[src/rtl/seg_scan_bcd.sv]
// Three-digit multiplexed 7-segment driver for a packed BCD value.
// Scans ones/tens/hundreds with optional leading-zero blanking.
module seg_scan_bcd #(
    parameter int SCAN_DIV = 50000,
    parameter bit LZB      = 1'b1
) (
    input  logic       clk,
    input  logic       rst,
    input  logic [9:0] bcd_in,
    input  logic       din_vld,
    output logic [7:0] seg,
    output logic [2:0] sel,
    output logic       err,
    output logic       frame_tick
);

    typedef enum logic [1:0] {
        ONES = 2'd0,
        TENS = 2'd1,
        HUND = 2'd2
    } idx_t;

    logic [9:0]  bcd_reg;
    logic [15:0] cnt;
    idx_t        idx;
    logic        adv;
    logic [1:0]  hund;
    logic [3:0]  tens;
    logic [3:0]  ones;
    logic        bad;
    logic [7:0]  seg_d;
    logic [2:0]  sel_d;

    function automatic logic [7:0] dec(input logic [3:0] d);
        logic [7:0] s;
        case (d)
            4'd0:    s = 8'hC0;
            4'd1:    s = 8'hF9;
            4'd2:    s = 8'hA4;
            4'd3:    s = 8'hB0;
            4'd4:    s = 8'h99;
            4'd5:    s = 8'h92;
            4'd6:    s = 8'h82;
            4'd7:    s = 8'hF8;
            4'd8:    s = 8'h80;
            4'd9:    s = 8'h90;
            default: s = 8'hFF;
        endcase
        return s;
    endfunction

    assign adv  = (cnt == 16'(SCAN_DIV - 1));
    assign hund = bcd_reg[9:8];
    assign tens = bcd_reg[7:4];
    assign ones = bcd_reg[3:0];
    assign bad  = (ones > 4'd9) || (tens > 4'd9) || (hund == 2'd3);

    // Blanking of a leading zero only applies when the digits above it are zero too.
    always_comb begin
        seg_d = 8'hFF;
        sel_d = 3'b111;
        case (idx)
            ONES: begin
                seg_d = dec(ones);
                sel_d = 3'b110;
            end
            TENS: begin
                seg_d = (LZB && hund == 2'd0 && tens == 4'd0) ? 8'hFF : dec(tens);
                sel_d = 3'b101;
            end
            HUND: begin
                seg_d = ((LZB && hund == 2'd0) || hund == 2'd3)
                        ? 8'hFF : dec({2'b00, hund});
                sel_d = 3'b011;
            end
            default: begin
                seg_d = 8'hFF;
                sel_d = 3'b111;
            end
        endcase
    end

    always_ff @(posedge clk or posedge rst) begin
        if (rst) begin
            bcd_reg    <= '0;
            cnt        <= '0;
            idx        <= ONES;
            seg        <= 8'hFF;
            sel        <= 3'b111;
            err        <= 1'b0;
            frame_tick <= 1'b0;
        end else begin
            if (din_vld)
                bcd_reg <= bcd_in;
            cnt        <= adv ? '0 : cnt + 16'd1;
            frame_tick <= adv && (idx == HUND);
            if (adv) begin
                case (idx)
                    ONES:    idx <= TENS;
                    TENS:    idx <= HUND;
                    default: idx <= ONES;
                endcase
            end
            seg <= seg_d;
            sel <= sel_d;
            err <= bad;
        end
    end

endmodule
[config.mk]
export PLATFORM = ihp-sg13g2
export DESIGN_NAME = seg_scan_bcd
export DESIGN_NICKNAME = d
export VERILOG_FILES = /design/src/rtl/seg_scan_bcd.sv
export SDC_FILE = /design/constraint.sdc
export NUM_CORES = 1
export LEC_CHECK = 0
export BUFFER_PORTS_ARGS = -buffer_cell sg13g2_buf_2
export CORE_AREA = 25 25 110 105
export CTS_CLUSTER_DIAMETER = 50
export CTS_CLUSTER_SIZE = 8
export DETAILED_ROUTE_END_ITERATION = 7
export DIE_AREA = 0 0 135 130
export PLACE_DENSITY = 0.91
export SLEW_MARGIN = 20
export SYNTH_ARGS = -nofsm -noshare
export SYNTH_HDL_FRONTEND = slang
export SYNTH_SLANG_ARGS = --single-unit
[constraint.sdc]
create_clock -name clk -period 1.3 [get_ports clk]
set_input_delay 0.26 -clock clk [delete_from_list [all_inputs] [get_ports clk]]
set_output_delay 0.26 -clock clk [all_outputs]
set_load 0.05 [all_outputs]
* After elaboration in Yosys (flattened, before gate mapping) *
Memory sizes are Yosys's and may differ from the RTL's.
Index checks and enable logic that the tools add are counted.

cells by class
  div/mod/pow operators = 0
  $mul = 0
  $lt $le $gt $ge = 2
  mux-type cells = 7
  $add $sub $neg = 1
  equal/unequal tests = 6
  shifts and indexed selects = 0
  reduce and logical (&&, ||, !) cells = 8
  bitwise logic cells = 0

operator list
  cell                     count
  $pmux W8 S4              1
  $pmux W8 S3              1
  $add A16 B1 Y16 const B  1
  $eq A16 B16 Y1 const B   1
  $mux W16                 1
  $mux W8                  2
  $pmux W3 S3              1
  $gt A4 B4 Y1 const B     2
  $eq A2 B2 Y1 const B     3
  $eq A2 B1 Y1 const B     2
  $logic_not A2 Y1         2
  $logic_not A4 Y1         1
  $pmux W2 S2              1
  $logic_or A1 B1 Y1       3
  $logic_and A1 B1 Y1      2

word-level totals
  flip-flop bits (word level) = 41
  output and inout port bits = 13
  memories = 2
  bits in latches = 0
  word-level logic and storage cells = 33
  memory bits (read-only) = 224
  memory bits (writable) = 0
  bits of input ports = 13

memory list
  memory            words  bits a word  rd ports  clocked after memory_dff  write ports  RTL line  text
  (name not given)  16     7            1         0                         0            36        case (d)
  (name not given)  16     7            1         0                         0            36

* Longest topological paths before layout *
Gate-level depths: netlist (run 1).

  depth in word-level cells = 4
  depth in mapped cells = 5
  depth with buffers taken out = 4

* Least setup slack after synthesis (run 1) *
Ideal clock, no wire load.

  path kind = register to register
  start = register cnt[1]
  end = register cnt[13]
  required time = 1.178 ns
  slack = 0.311 ns
  buffers on the path = 0
  stages on the path, launching flop included = 5
  arrival time = 0.867 ns
  setup time = 0.122 ns
  period minus slack after synthesis = 0.989 ns
  path through = dfrbpq_1 nand4_1 nor3_2 nand4_1 xnor2_1

on the way
  longest elaborated chain between the ends = 2
  elaborated cells between the ends (all ways) = 3
  classes of those cells = 1 x add/sub; 1 x eq/ne; 1 x mux

RTL lines
  what                                                      RTL line  text
  from (decl)                                               24        logic [15:0] cnt;
  from (signal assigned)                                    95        cnt <= adv ? '0 : cnt + 16'd1;
  $add A16 B1 Y16 / $eq A16 B16 Y1 (equally long branches)  95, 52
  $mux W16 (*)                                              95

Mark *: on every way between the ends. The rest lies on a longest branch, timed or not.
A chain may end at the register's enable or synchronous reset.

* Worst setup path after layout (run 1) *
  start = register bcd_reg[5]
  end = register seg[3]

on the way
  longest elaborated chain between the ends = 4
  elaborated cells between the ends (all ways) = 5
  classes of those cells = 2 x mux; 2 x reduce/logical; 1 x memory

RTL lines
  what                                                    RTL line  text
  from (decl)                                             23        logic [9:0] bcd_reg;
  from (signal assigned)                                  94        bcd_reg <= bcd_in;
  branches (longest 2 deep; another with $mem_v2 Z16 W7)  -
  $mux W8 (*)                                             68        seg_d = (LZB && hund == 2'd0 && tens == 4'd0) ? 8'hFF : dec(tens);
  $pmux W8 S3 (*)                                         62        case (idx)
  to (signal assigned)                                    104       seg <= seg_d;
  to (decl)                                               11        output logic [7:0] seg,

Mark *: on every way between the ends.

==> metrics.yaml, run 1 <==
synth_area_um2: 3590
critPathMaxFanout: 8
final_area_um2: 3980
switching_share_pct: 18.1
path_class: "reg -> reg"
antenna_found_initial: 0
setup-tns-final_ns: 0
cp.required_ns: 1.40
cts_setup_buffers: 0
clockPowerShare_pct: 19.9
start_util_pct: 56.2
synth.largest_area_cell: "dfrbpq_1"
dp_hpwl_um: 4250
instances_no_fill: 251
start_kind: "register"
cts_tree: "done"
grt_pass1_wl_um: 8970
final_util_pct: 62.3
critPathCaptureType: "register"
grtUsageTotal_pct: 4.49
ir_worst_vdd_v: 0.00763
cts_max_path_buffers: 2
cpMaxStageDelayCell: "dfrbpq_1"
status: "completed"
gp_congestion: 0.501
period_needed_ns: 1.15
largest_register_ffs: 16
root_buffer: "buf_4"
timing.final.hold_violations: 0
tapCellCount: 0
relSlewSlack_pct: 88.0
pwr-share-comb_pct: 10.8
fin_nets: 266
syn-num-nets: 224
slowest_delay_ns: 0.23
clk_latency_ns: 0.22
synth_top_area_share_pct: 54.6
ys_types: 28
path_delay_family: "compound AO/OA/AOI/OAI gates"
hold_path_class: "in -> reg"
post-route-period-util_pct: 88.6
vias: 1529
cp_data_arrival_time_ns: 1.25
path_cells: "buf_1 -> nor3_2 -> a221oi_1 -> a221oi_1 -> and4_1"
drc: 0
hold_buffers: 0
setup_viol: 0
fill_cells: 326
cp_num_buf_inv: 1
synthCells: 211
die_w_um: 135
drt_iter0_markers: 140
port_buffers: 24
htreeDepth: 3
dr.pass1.iters: 4
coreArea_um2: 6390
cts.sinks: 40
yosys-top-cells-count: "dfrbpq_1 (40), inv_1 (24), nand2_1 (23)"
area_growth_pct: 10.9
crit_top_cell: "a221oi_1"
io_pins: 26
synthTopCellsByArea: "dfrbpq_1 (55%), xnor2_1 (6.1%), nand2_1 (4.7%)"
placed_cell_area_um2: 3850
grt_setup_unrepaired: "no"
slew_viol_final: 0
cap_violations: 0
power.net_switching_mw: 0.456
yosysSeqAreaShare_pct: 54.6
ant_nets: 0
die_area_um2: 17600
die_h_um: 130
drv_fanout: 0
power_density_nw_per_um2: 634
internal_power_mw: 2.06
drt-total-wl_um: 5430
first_global_vias: 1532
synth_area_per_cell_um2: 17.0
overflow: 0
synth_seq_cells: 40
numPlacedInstances: 242
grt_max_degree: 9
timing.fmax_mhz: 868
seqPwrFrac_pct: 69.2
finalPower_mw: 2.52
diodes: 0
wl_per_cell_um: 21.6
worst_pin_slew_ns: 0.300
synth.most_common_cell: "dfrbpq_1"
drive_gt1_share_pct: 14.3
leakagePower_nw: 171
synth_ff_type: "dfrbpq_1"
fin_skew_ns: 0.00461
yosysWarnings: 1
viasPerCell: 6.09
fp-row-count: 20
clkSlewWorstSetupHoldPaths_ns: 0.04
cts-resized-gates: 0
numCtsBuffers: 9
[worst register-to-register path: cells and delay by family, from the launching register on]
family	cells	stage delay, ns
AOI/OAI and AO/OA	2	0.35
DFF	1	0.23
and+or+nand+nor	2	0.33
buffers and inverters	1	0.12
[kinds of logic after synthesis]
kind of cell           Yosys count  synth area share (%)
XOR/XNOR                        17                  6.88
AO/OA/AOI/OAI                   35                  10.1
flip-flops                      40                  54.6
buffers and inverters           33                  5.77
multiplexers                     5                  2.53
other                            1                 0.202
AND/OR/NAND/NOR                 80                  19.9
[final timing paths]
path,from,endpoint,slack (ns),cells past startpoint
max,bcd_reg[5]$_DFFE_PP0P_,seg[3]$_DFF_PP1_,0.15,5
min,bcd_in[7],bcd_reg[7]$_DFFE_PP0P_,0.20,3
max reg2reg,bcd_reg[5]$_DFFE_PP0P_,seg[3]$_DFF_PP1_,0.15,5
min reg2reg,cnt[13]$_DFF_PP0_,cnt[13]$_DFF_PP0_,0.31,1
max in group asynchronous,rst,bcd_reg[5]$_DFFE_PP0P_,0.66,4
min in group asynchronous,rst,frame_tick$_DFF_PP0_,0.35,2
[power groups by stage]
stage                     Clock (mW)  Combinational [mW]  Sequential (mW)
after CTS                      0.513               0.275             1.74
after global placement             0               0.268             1.76
after global routing           0.551               0.301             1.75
final                          0.502               0.273             1.74
after floorplan                    0               0.198             1.76
after detailed placement           0               0.274             1.76
[cells in the final DEF (no fill, tap or decap), types with 5 or more instances in the layout]
cell / n
dfrbpq_1: 40
buf_2: 25
inv_1: 24
nand2_1: 23
o21ai_1: 18
xnor2_1: 15
buf_1: 15
nor2_1: 14
buf_4: 9
a21oi_1: 8
a221oi_1: 7
nand4_1: 7
or2_1: 6
nand3_1: 6
mux2_1: 5
[metrics by stage]
stage / hold WS (ns) / setup slack (ns)
after detailed placement: 0.291 / 0.177
after CTS: 0.190 / 0.162
after global placement: 0.287 / 0.242
final: 0.196 / 0.148
after floorplan: 0.269 / 0.136
after global routing: 0.179 / 0.0538
[cell type report]
type	instances	area (µm²)	area share [%]
timing repair buffer	40	336	8.44
tie	1	7.26	0.182
multi-input combinational	137	1410	35.5
sequential	40	1960	49.3
clock buffer	9	131	3.28
inverter	24	131	3.28
[layer usage]
| metal | vias to the layer above | global-route usage (%) | wire length, µm |
|---|---|---|---|
| Metal5 | - | 0 | 2 |
| Metal2 | 682 | 10.4 | 2680 |
| Metal4 | 2 | 0 | 100 |
| Metal3 | 27 | 7.76 | 2650 |
| Metal1 | 818 | - | - |
Note: power is estimated with default switching activity, not from simulation.
==> run 2: changes to the inputs <==
==> constraint.sdc (replaced) <==
create_clock -name clk -period 1.2 [get_ports clk]
set_input_delay 0.24 -clock clk [delete_from_list [all_inputs] [get_ports clk]]
set_output_delay 0.24 -clock clk [all_outputs]
set_load 0.05 [all_outputs]
==> run 2 against run 1 <==
  * Wire length decreased by 0.57%
  * Core utilization is 0.51 points higher
  * Sequential share of layout area decreased by 0.40 points
  * Design area up 0.82%
  * Critical endpoint is now cnt[13]$_DFF_PP0_
  * Largest cell class unchanged
==> metrics.yaml, run 2 (synthesis gave the netlist of run 1 again) <==
largest_register_ffs: 16  # unchanged
cp.required_ns: 1.31  # was 1.40 ns
clockPowerShare_pct: 19.8  # was 19.9%
vias: 1547  # was 1,529
critPathCaptureType: "register"  # unchanged
min-delay-start: "bcd_in[6]"  # was bcd_in[7]
final_common_cell: "dfrbpq_1"  # unchanged
viasPerCell: 6.14  # was 6.09
cap_violations: 0  # unchanged
hold_path_class: "in -> reg"  # unchanged
path_cells: "nand4_1 -> nor3_2 -> nand4_1 -> xnor2_1"  # was buf_1 -> nor3_2 -> a221oi_1 -> a221oi_1 -> and4_1
reg2reg_to: "cnt[13]$_DFF_PP0_"  # was seg[3]$_DFF_PP1_
cts-resized-gates: 0  # unchanged
power.net_switching_mw: 0.490  # was 0.456 mW
coreArea_um2: 6390  # unchanged
fin_skew_ns: 0.00410  # was 0.00461 ns
wl_per_cell_um: 21.4  # was 21.6 µm
gp_congestion: 0.501  # about the same
mostFrequentLayoutCells: "dfrbpq_1 (40), buf_2 (26), inv_1 (24)"  # was dfrbpq_1 (40), buf_2 (25), inv_1 (24)
numCtsBuffers: 9  # unchanged
switching_share_pct: 18.0  # was 18.1%
ff2ff_path_depth: 4  # was 5
cts.sinks: 40  # unchanged
regToRegStartpoint: "cnt[7]$_DFF_PP0_"  # was bcd_reg[5]$_DFFE_PP0P_
power_density_nw_per_um2: 681  # was 634 nW/µm²
wl_metal2_um: 2570  # was 2680 µm
finalPower_mw: 2.73  # was 2.52 mW
worst_pin_slew_ns: 0.271  # was 0.300 ns
drv_fanout: 0  # unchanged
clkSlewWorstSetupHoldPaths_ns: 0.04  # about the same
min_to: "bcd_reg[6]$_DFFE_PP0P_"  # was bcd_reg[7]$_DFFE_PP0P_
cts_max_path_buffers: 2  # unchanged
fp-row-count: 20  # unchanged
min_path_cells: 3  # unchanged
start_util_pct: 56.2  # unchanged
io_pins: 26  # unchanged
path_class: "reg -> reg"  # unchanged
multi_input_area_um2: 1410  # unchanged
status: "completed"  # unchanged
slowest_delay_ns: 0.28  # was 0.23 ns
register_area_um2: 1960  # unchanged
fill_cells: 329  # was 326
timing.final.hold_violations: 0  # unchanged
first_global_vias: 1494  # was 1,532
grtUsageTotal_pct: 4.41  # was 4.49%
overflow: 0  # unchanged
die_area_um2: 17600  # unchanged
die_w_um: 135  # unchanged
htreeDepth: 3  # unchanged
diodes: 0  # unchanged
port_buffers: 24  # unchanged
dr_wl_metal4_um: 160  # was 100 µm
period_needed_ns: 1.10  # was 1.15 ns
pwr-share-comb_pct: 11.0  # was 10.8%
area_growth_pct: 11.8  # was 10.9%
post-route-period-util_pct: 92.0  # was 88.6%
grt_setup_unrepaired: "no"  # unchanged
setup_viol: 0  # unchanged
clk_latency_ns: 0.22  # about the same
start_kind: "register"  # unchanged
grt_max_degree: 9  # unchanged
cp_data_arrival_time_ns: 1.21  # was 1.25 ns
die_h_um: 130  # unchanged
slew_viol_final: 0  # unchanged
antenna_found_initial: 0  # unchanged
setup-tns-final_ns: 0  # unchanged
drc: 0  # unchanged
timing.fmax_mhz: 906  # was 868 MHz
cts_tree: "done"  # unchanged
r2r_slack_ns: 0.1  # was 0.15 ns
fin_nets: 267  # was 266
drt-total-wl_um: 5400  # was 5430 µm
drt_iter0_markers: 152  # was 140
ir_worst_vdd_v: 0.00358  # was 0.00763 V
seqPwrFrac_pct: 69.2  # about the same
tapCellCount: 0  # unchanged
root_buffer: "buf_4"  # unchanged
cpMaxStageDelayCell: "nand4_1"  # was dfrbpq_1
wl_metal3_um: 2670  # was 2650 µm
dp_hpwl_um: 4140  # was 4250 µm
drive_gt1_share_pct: 15.5  # was 14.3%
grt_pass1_wl_um: 8700  # was 8970 µm
crit_top_cell: "nand4_1"  # was a221oi_1
critPathMaxFanout: 4  # was 8
dr.pass1.iters: 4  # unchanged
internal_power_mw: 2.24  # was 2.06 mW
leakagePower_nw: 168  # was 171 nW
relSlewSlack_pct: 89.2  # was 88.0%
ant_nets: 0  # unchanged
-- run 2: cell count changes in the layout (fill, tap and decap cells not counted), sizes merged --
cell,before,now
buf,49,50
-- run 2: what timing repair did --
action                     4_1_cts  5_1_grt
setup buffers                    0        1
hold buffers                     0        0
setup endpoints to repair        0        1
-- run 2: metrics by stage --
stage / cell area [µm²] / utilization [%] / hold slack, ns / cells / worst slack, ns
global placement: 3860 / 60.5 / 0.281 / 242 / 0.143
detailed placement: 3860 / 60.5 / 0.289 / 242 / 0.104
CTS: 4000 / 62.6 / 0.170 / 251 / 0.0886
global route: 4010 / 62.8 / 0.161 / 252 / 0.00987
floorplan: 3590 / - / 0.269 / 211 / 0.0557
finish: 4010 / 62.8 / 0.181 / 252 / 0.0965
-- run 2: routing by layer --
metal	global-route usage [%]	share of wire (%)	up-vias
Metal1	-	-	824
Metal2	10.3	48	674
Metal3	7.53	49	49
Metal4	0	3.0	0
Metal5	0	0	-
-- run 2: how the worst max path moves through the flow --
stage / startpoint / to / slack [ns]
after floorplan: rst / bcd_reg[0]$_DFFE_PP0P_ / 0.06
after global placement: cnt[0]$_DFF_PP0_ / cnt[13]$_DFF_PP0_ / 0.14
after detailed placement: cnt[0]$_DFF_PP0_ / cnt[13]$_DFF_PP0_ / 0.10
after CTS: cnt[0]$_DFF_PP0_ / cnt[13]$_DFF_PP0_ / 0.09
after global routing: cnt[4]$_DFF_PP0_ / cnt[13]$_DFF_PP0_ / 0.01
final: cnt[7]$_DFF_PP0_ / cnt[13]$_DFF_PP0_ / 0.1
-- run 2: worst max-delay path, delay by kind of cell, from the launching register on --
family	cells	cell delay, ns
simple gates	3	0.66
xor+xnor	1	0.11
flops	1	0.22
-- run 2: area by class of cell --
| class | instances | share of cell area (%) |
|---|---|---|
| clock buffer | 9 | 3.26 |
| sequential | 40 | 48.9 |
| tie | 1 | 0.181 |
| timing repair buffer | 41 | 9.19 |
| inverter | 24 | 3.26 |
| multi-input combinational | 137 | 35.2 |
-- run 2: power by group through the flow --
stage	logic (mW)	registers (mW)	clock network [mW]
after floorplan	0.214	1.90	0
after global placement	0.293	1.91	0
after detailed placement	0.300	1.91	0
after CTS	0.301	1.89	0.557
after global routing	0.330	1.89	0.603
final	0.300	1.89	0.541
==> run 3: changes to the inputs <==
--- a/config.mk
+++ b/config.mk
@@ -12,6 +12,7 @@
 export DETAILED_ROUTE_END_ITERATION = 7
 export DIE_AREA = 0 0 135 130
 export PLACE_DENSITY = 0.91
+export SETUP_SLACK_MARGIN = 0.5
 export SLEW_MARGIN = 20
 export SYNTH_ARGS = -nofsm -noshare
 export SYNTH_HDL_FRONTEND = slang
==> run 3 against run 2 <==
  * Worst hold slack worse by 0.017 ns
  * Combinational power rose by 44%
  * Count of clock-buffer cells in the layout is 6 higher
  * Critical path depth grew 1
  * Total power increased by 9.0%
  * Core utilization is 14 points higher
  * Critical path type unchanged
  * Die area is the same
==> metrics.yaml, run 3 (synthesis gave the netlist of run 1 again) <==
status: "completed"  # unchanged
wl_metal3_um: 3360  # was 2670 µm
grtUsageTotal_pct: 6.31  # was 4.41%
timing.final.hold_violations: 0  # unchanged
path_cells: "buf_1 -> nor2_1 -> o21ai_1 -> a221oi_1 -> and4_1"  # was nand4_1 -> nor3_2 -> nand4_1 -> xnor2_1
io_pins: 26  # unchanged
die_h_um: 130  # unchanged
dr_wl_metal4_um: 753  # was 160 µm
start_util_pct: 56.2  # unchanged
cts_max_path_buffers: 2  # unchanged
post-route-period-util_pct: 82.1  # was 92.0%
numCtsBuffers: 9  # unchanged
cts_tree: "done"  # unchanged
critPathCaptureType: "register"  # unchanged
overflow: 0  # unchanged
cp.required_ns: 1.31  # about the same
cp_num_buf_inv: 1  # was 0
die_area_um2: 17600  # unchanged
clkSlewWorstSetupHoldPaths_ns: 0.05  # was 0.04 ns
final_common_cell: "buf_1"  # was dfrbpq_1
fin_skew_ns: 0.00837  # was 0.00410 ns
clk_latency_ns: 0.23  # was 0.22 ns
path_class: "reg -> reg"  # unchanged
mostFrequentLayoutCells: "buf_1 (62), buf_2 (23), dfrbpq_2 (21)"  # was dfrbpq_1 (40), buf_2 (26), inv_1 (24)
slew_viol_final: 0  # unchanged
dr.pass1.iters: 5  # was 4
drv_fanout: 0  # unchanged
drc: 0  # unchanged
drt_iter0_markers: 254  # was 152
cap_violations: 0  # unchanged
drt-total-wl_um: 8160  # was 5400 µm
leakagePower_nw: 138  # was 168 nW
fin_nets: 324  # was 267
port_buffers: 24  # unchanged
vias: 1961  # was 1,547
hold_path_class: "in -> reg"  # unchanged
path_delay_family: "simple AND/OR/NAND/NOR gates"  # unchanged
viasPerCell: 6.23  # was 6.14
grt_max_degree: 9  # unchanged
grt_pass1_wl_um: 12100  # was 8700 µm
largest_register_ffs: 16  # unchanged
diodes: 0  # unchanged
grt_setup_unrepaired: "yes"  # was no
wl_per_cell_um: 25.9  # was 21.4 µm
htreeDepth: 3  # unchanged
setup-tns-final_ns: 0  # unchanged
setup_viol: 0  # unchanged
drive_gt1_share_pct: 34.3  # was 15.5%
relSlewSlack_pct: 90.3  # was 89.2%
first_global_vias: 1870  # was 1,494
worst_pin_slew_ns: 0.244  # was 0.271 ns
tapCellCount: 0  # unchanged
ant_nets: 0  # unchanged
cpMaxStageDelayCell: "dfrbpq_2"  # was nand4_1
coreArea_um2: 6390  # unchanged
finalPower_mw: 2.97  # was 2.73 mW
antenna_found_initial: 0  # unchanged
finalHoldWorstSlack_ns: 0.164  # was 0.181 ns
dp_hpwl_um: 4490  # was 4140 µm
start_kind: "register"  # unchanged
ir_worst_vdd_v: 0.00527  # was 0.00358 V
root_buffer: "buf_4"  # unchanged
wl_metal2_um: 4050  # was 2570 µm
period_needed_ns: 0.985  # was 1.10 ns
gp_congestion: 0.492  # was 0.501
critPathMaxFanout: 8  # was 4
fp-row-count: 20  # unchanged
slowest_delay_ns: 0.23  # was 0.28 ns
die_w_um: 135  # unchanged
area_growth_pct: 36.9  # was 11.8%
cp_data_arrival_time_ns: 1.10  # was 1.21 ns
timing.fmax_mhz: 1020  # was 906 MHz
cts.sinks: 40  # unchanged
power_density_nw_per_um2: 605  # was 681 nW/µm²
run 3: metal layers:
| layer | GRT usage, % | vias to the layer above | share of wire (%) |
|---|---|---|---|
| Metal5 | 0 | - | 0 |
| Metal4 | 0.381 | 0 | 9.2 |
| Metal3 | 9.05 | 127 | 41 |
| Metal2 | 16.6 | 888 | 50 |
| Metal1 | - | 946 | - |
run 3: worst reg2reg max path: stages (launching register included):
cell and delay (ns):
dfrbpq_2 0.23, buf_1 0.10, nor2_1 0.10, o21ai_1 0.10
a221oi_1 0.17, and4_1 0.17
run 3: area by class of cell:
cell class	count	area, µm²
Multi-Input combinational cell	137	1530
Clock buffer	15	174
Fill cell	233	1480
Timing Repair Buffer	98	1050
Sequential cell	40	2000
Tie cell	1	7.26
Inverter	24	161
run 3: what timing repair did:
item	CTS	global route
resized for setup	71	13
hold buffers	0	0
endpoints found under the setup margin	35	37
hold endpoints to repair	0	0
setup buffers	48	9
pin swaps	24	14
run 3: per-stage QoR:
stage	utilization [%]	setup slack, ns	std cells	area [µm²]
after detailed placement	61.0	0.144	243	3900
after global placement	61.0	0.196	243	3900
after floorplan	-	0.263	211	3720
final	76.9	0.215	315	4910
after global routing	76.9	0.160	315	4910
after CTS	75.2	0.275	306	4800
run 3: worst paths after layout:
kind                                        start                      to  slack, ns  depth (start not counted)
setup / recovery           bcd_reg[5]$_DFFE_PP0P_        seg[3]$_DFF_PP1_       0.22                          5
hold / removal                          bcd_in[3]  bcd_reg[3]$_DFFE_PP0P_       0.16                          3
setup reg to reg           bcd_reg[5]$_DFFE_PP0P_        seg[3]$_DFF_PP1_       0.22                          5
hold reg to reg                 cnt[12]$_DFF_PP0_       cnt[12]$_DFF_PP0_       0.31                          1
max in group asynchronous                     rst       cnt[12]$_DFF_PP0_       0.66                          3
min in group asynchronous                     rst  bcd_reg[3]$_DFFE_PP0P_       0.23                          2
run 3: power by group:
part | internal (mW) | total, mW | switching [mW]
combinational | 0.199 | 0.431 | 0.232
clock | 0.331 | 0.641 | 0.311
sequential | 1.86 | 1.90 | 0.0384
total | 2.39 | 2.97 | 0.581
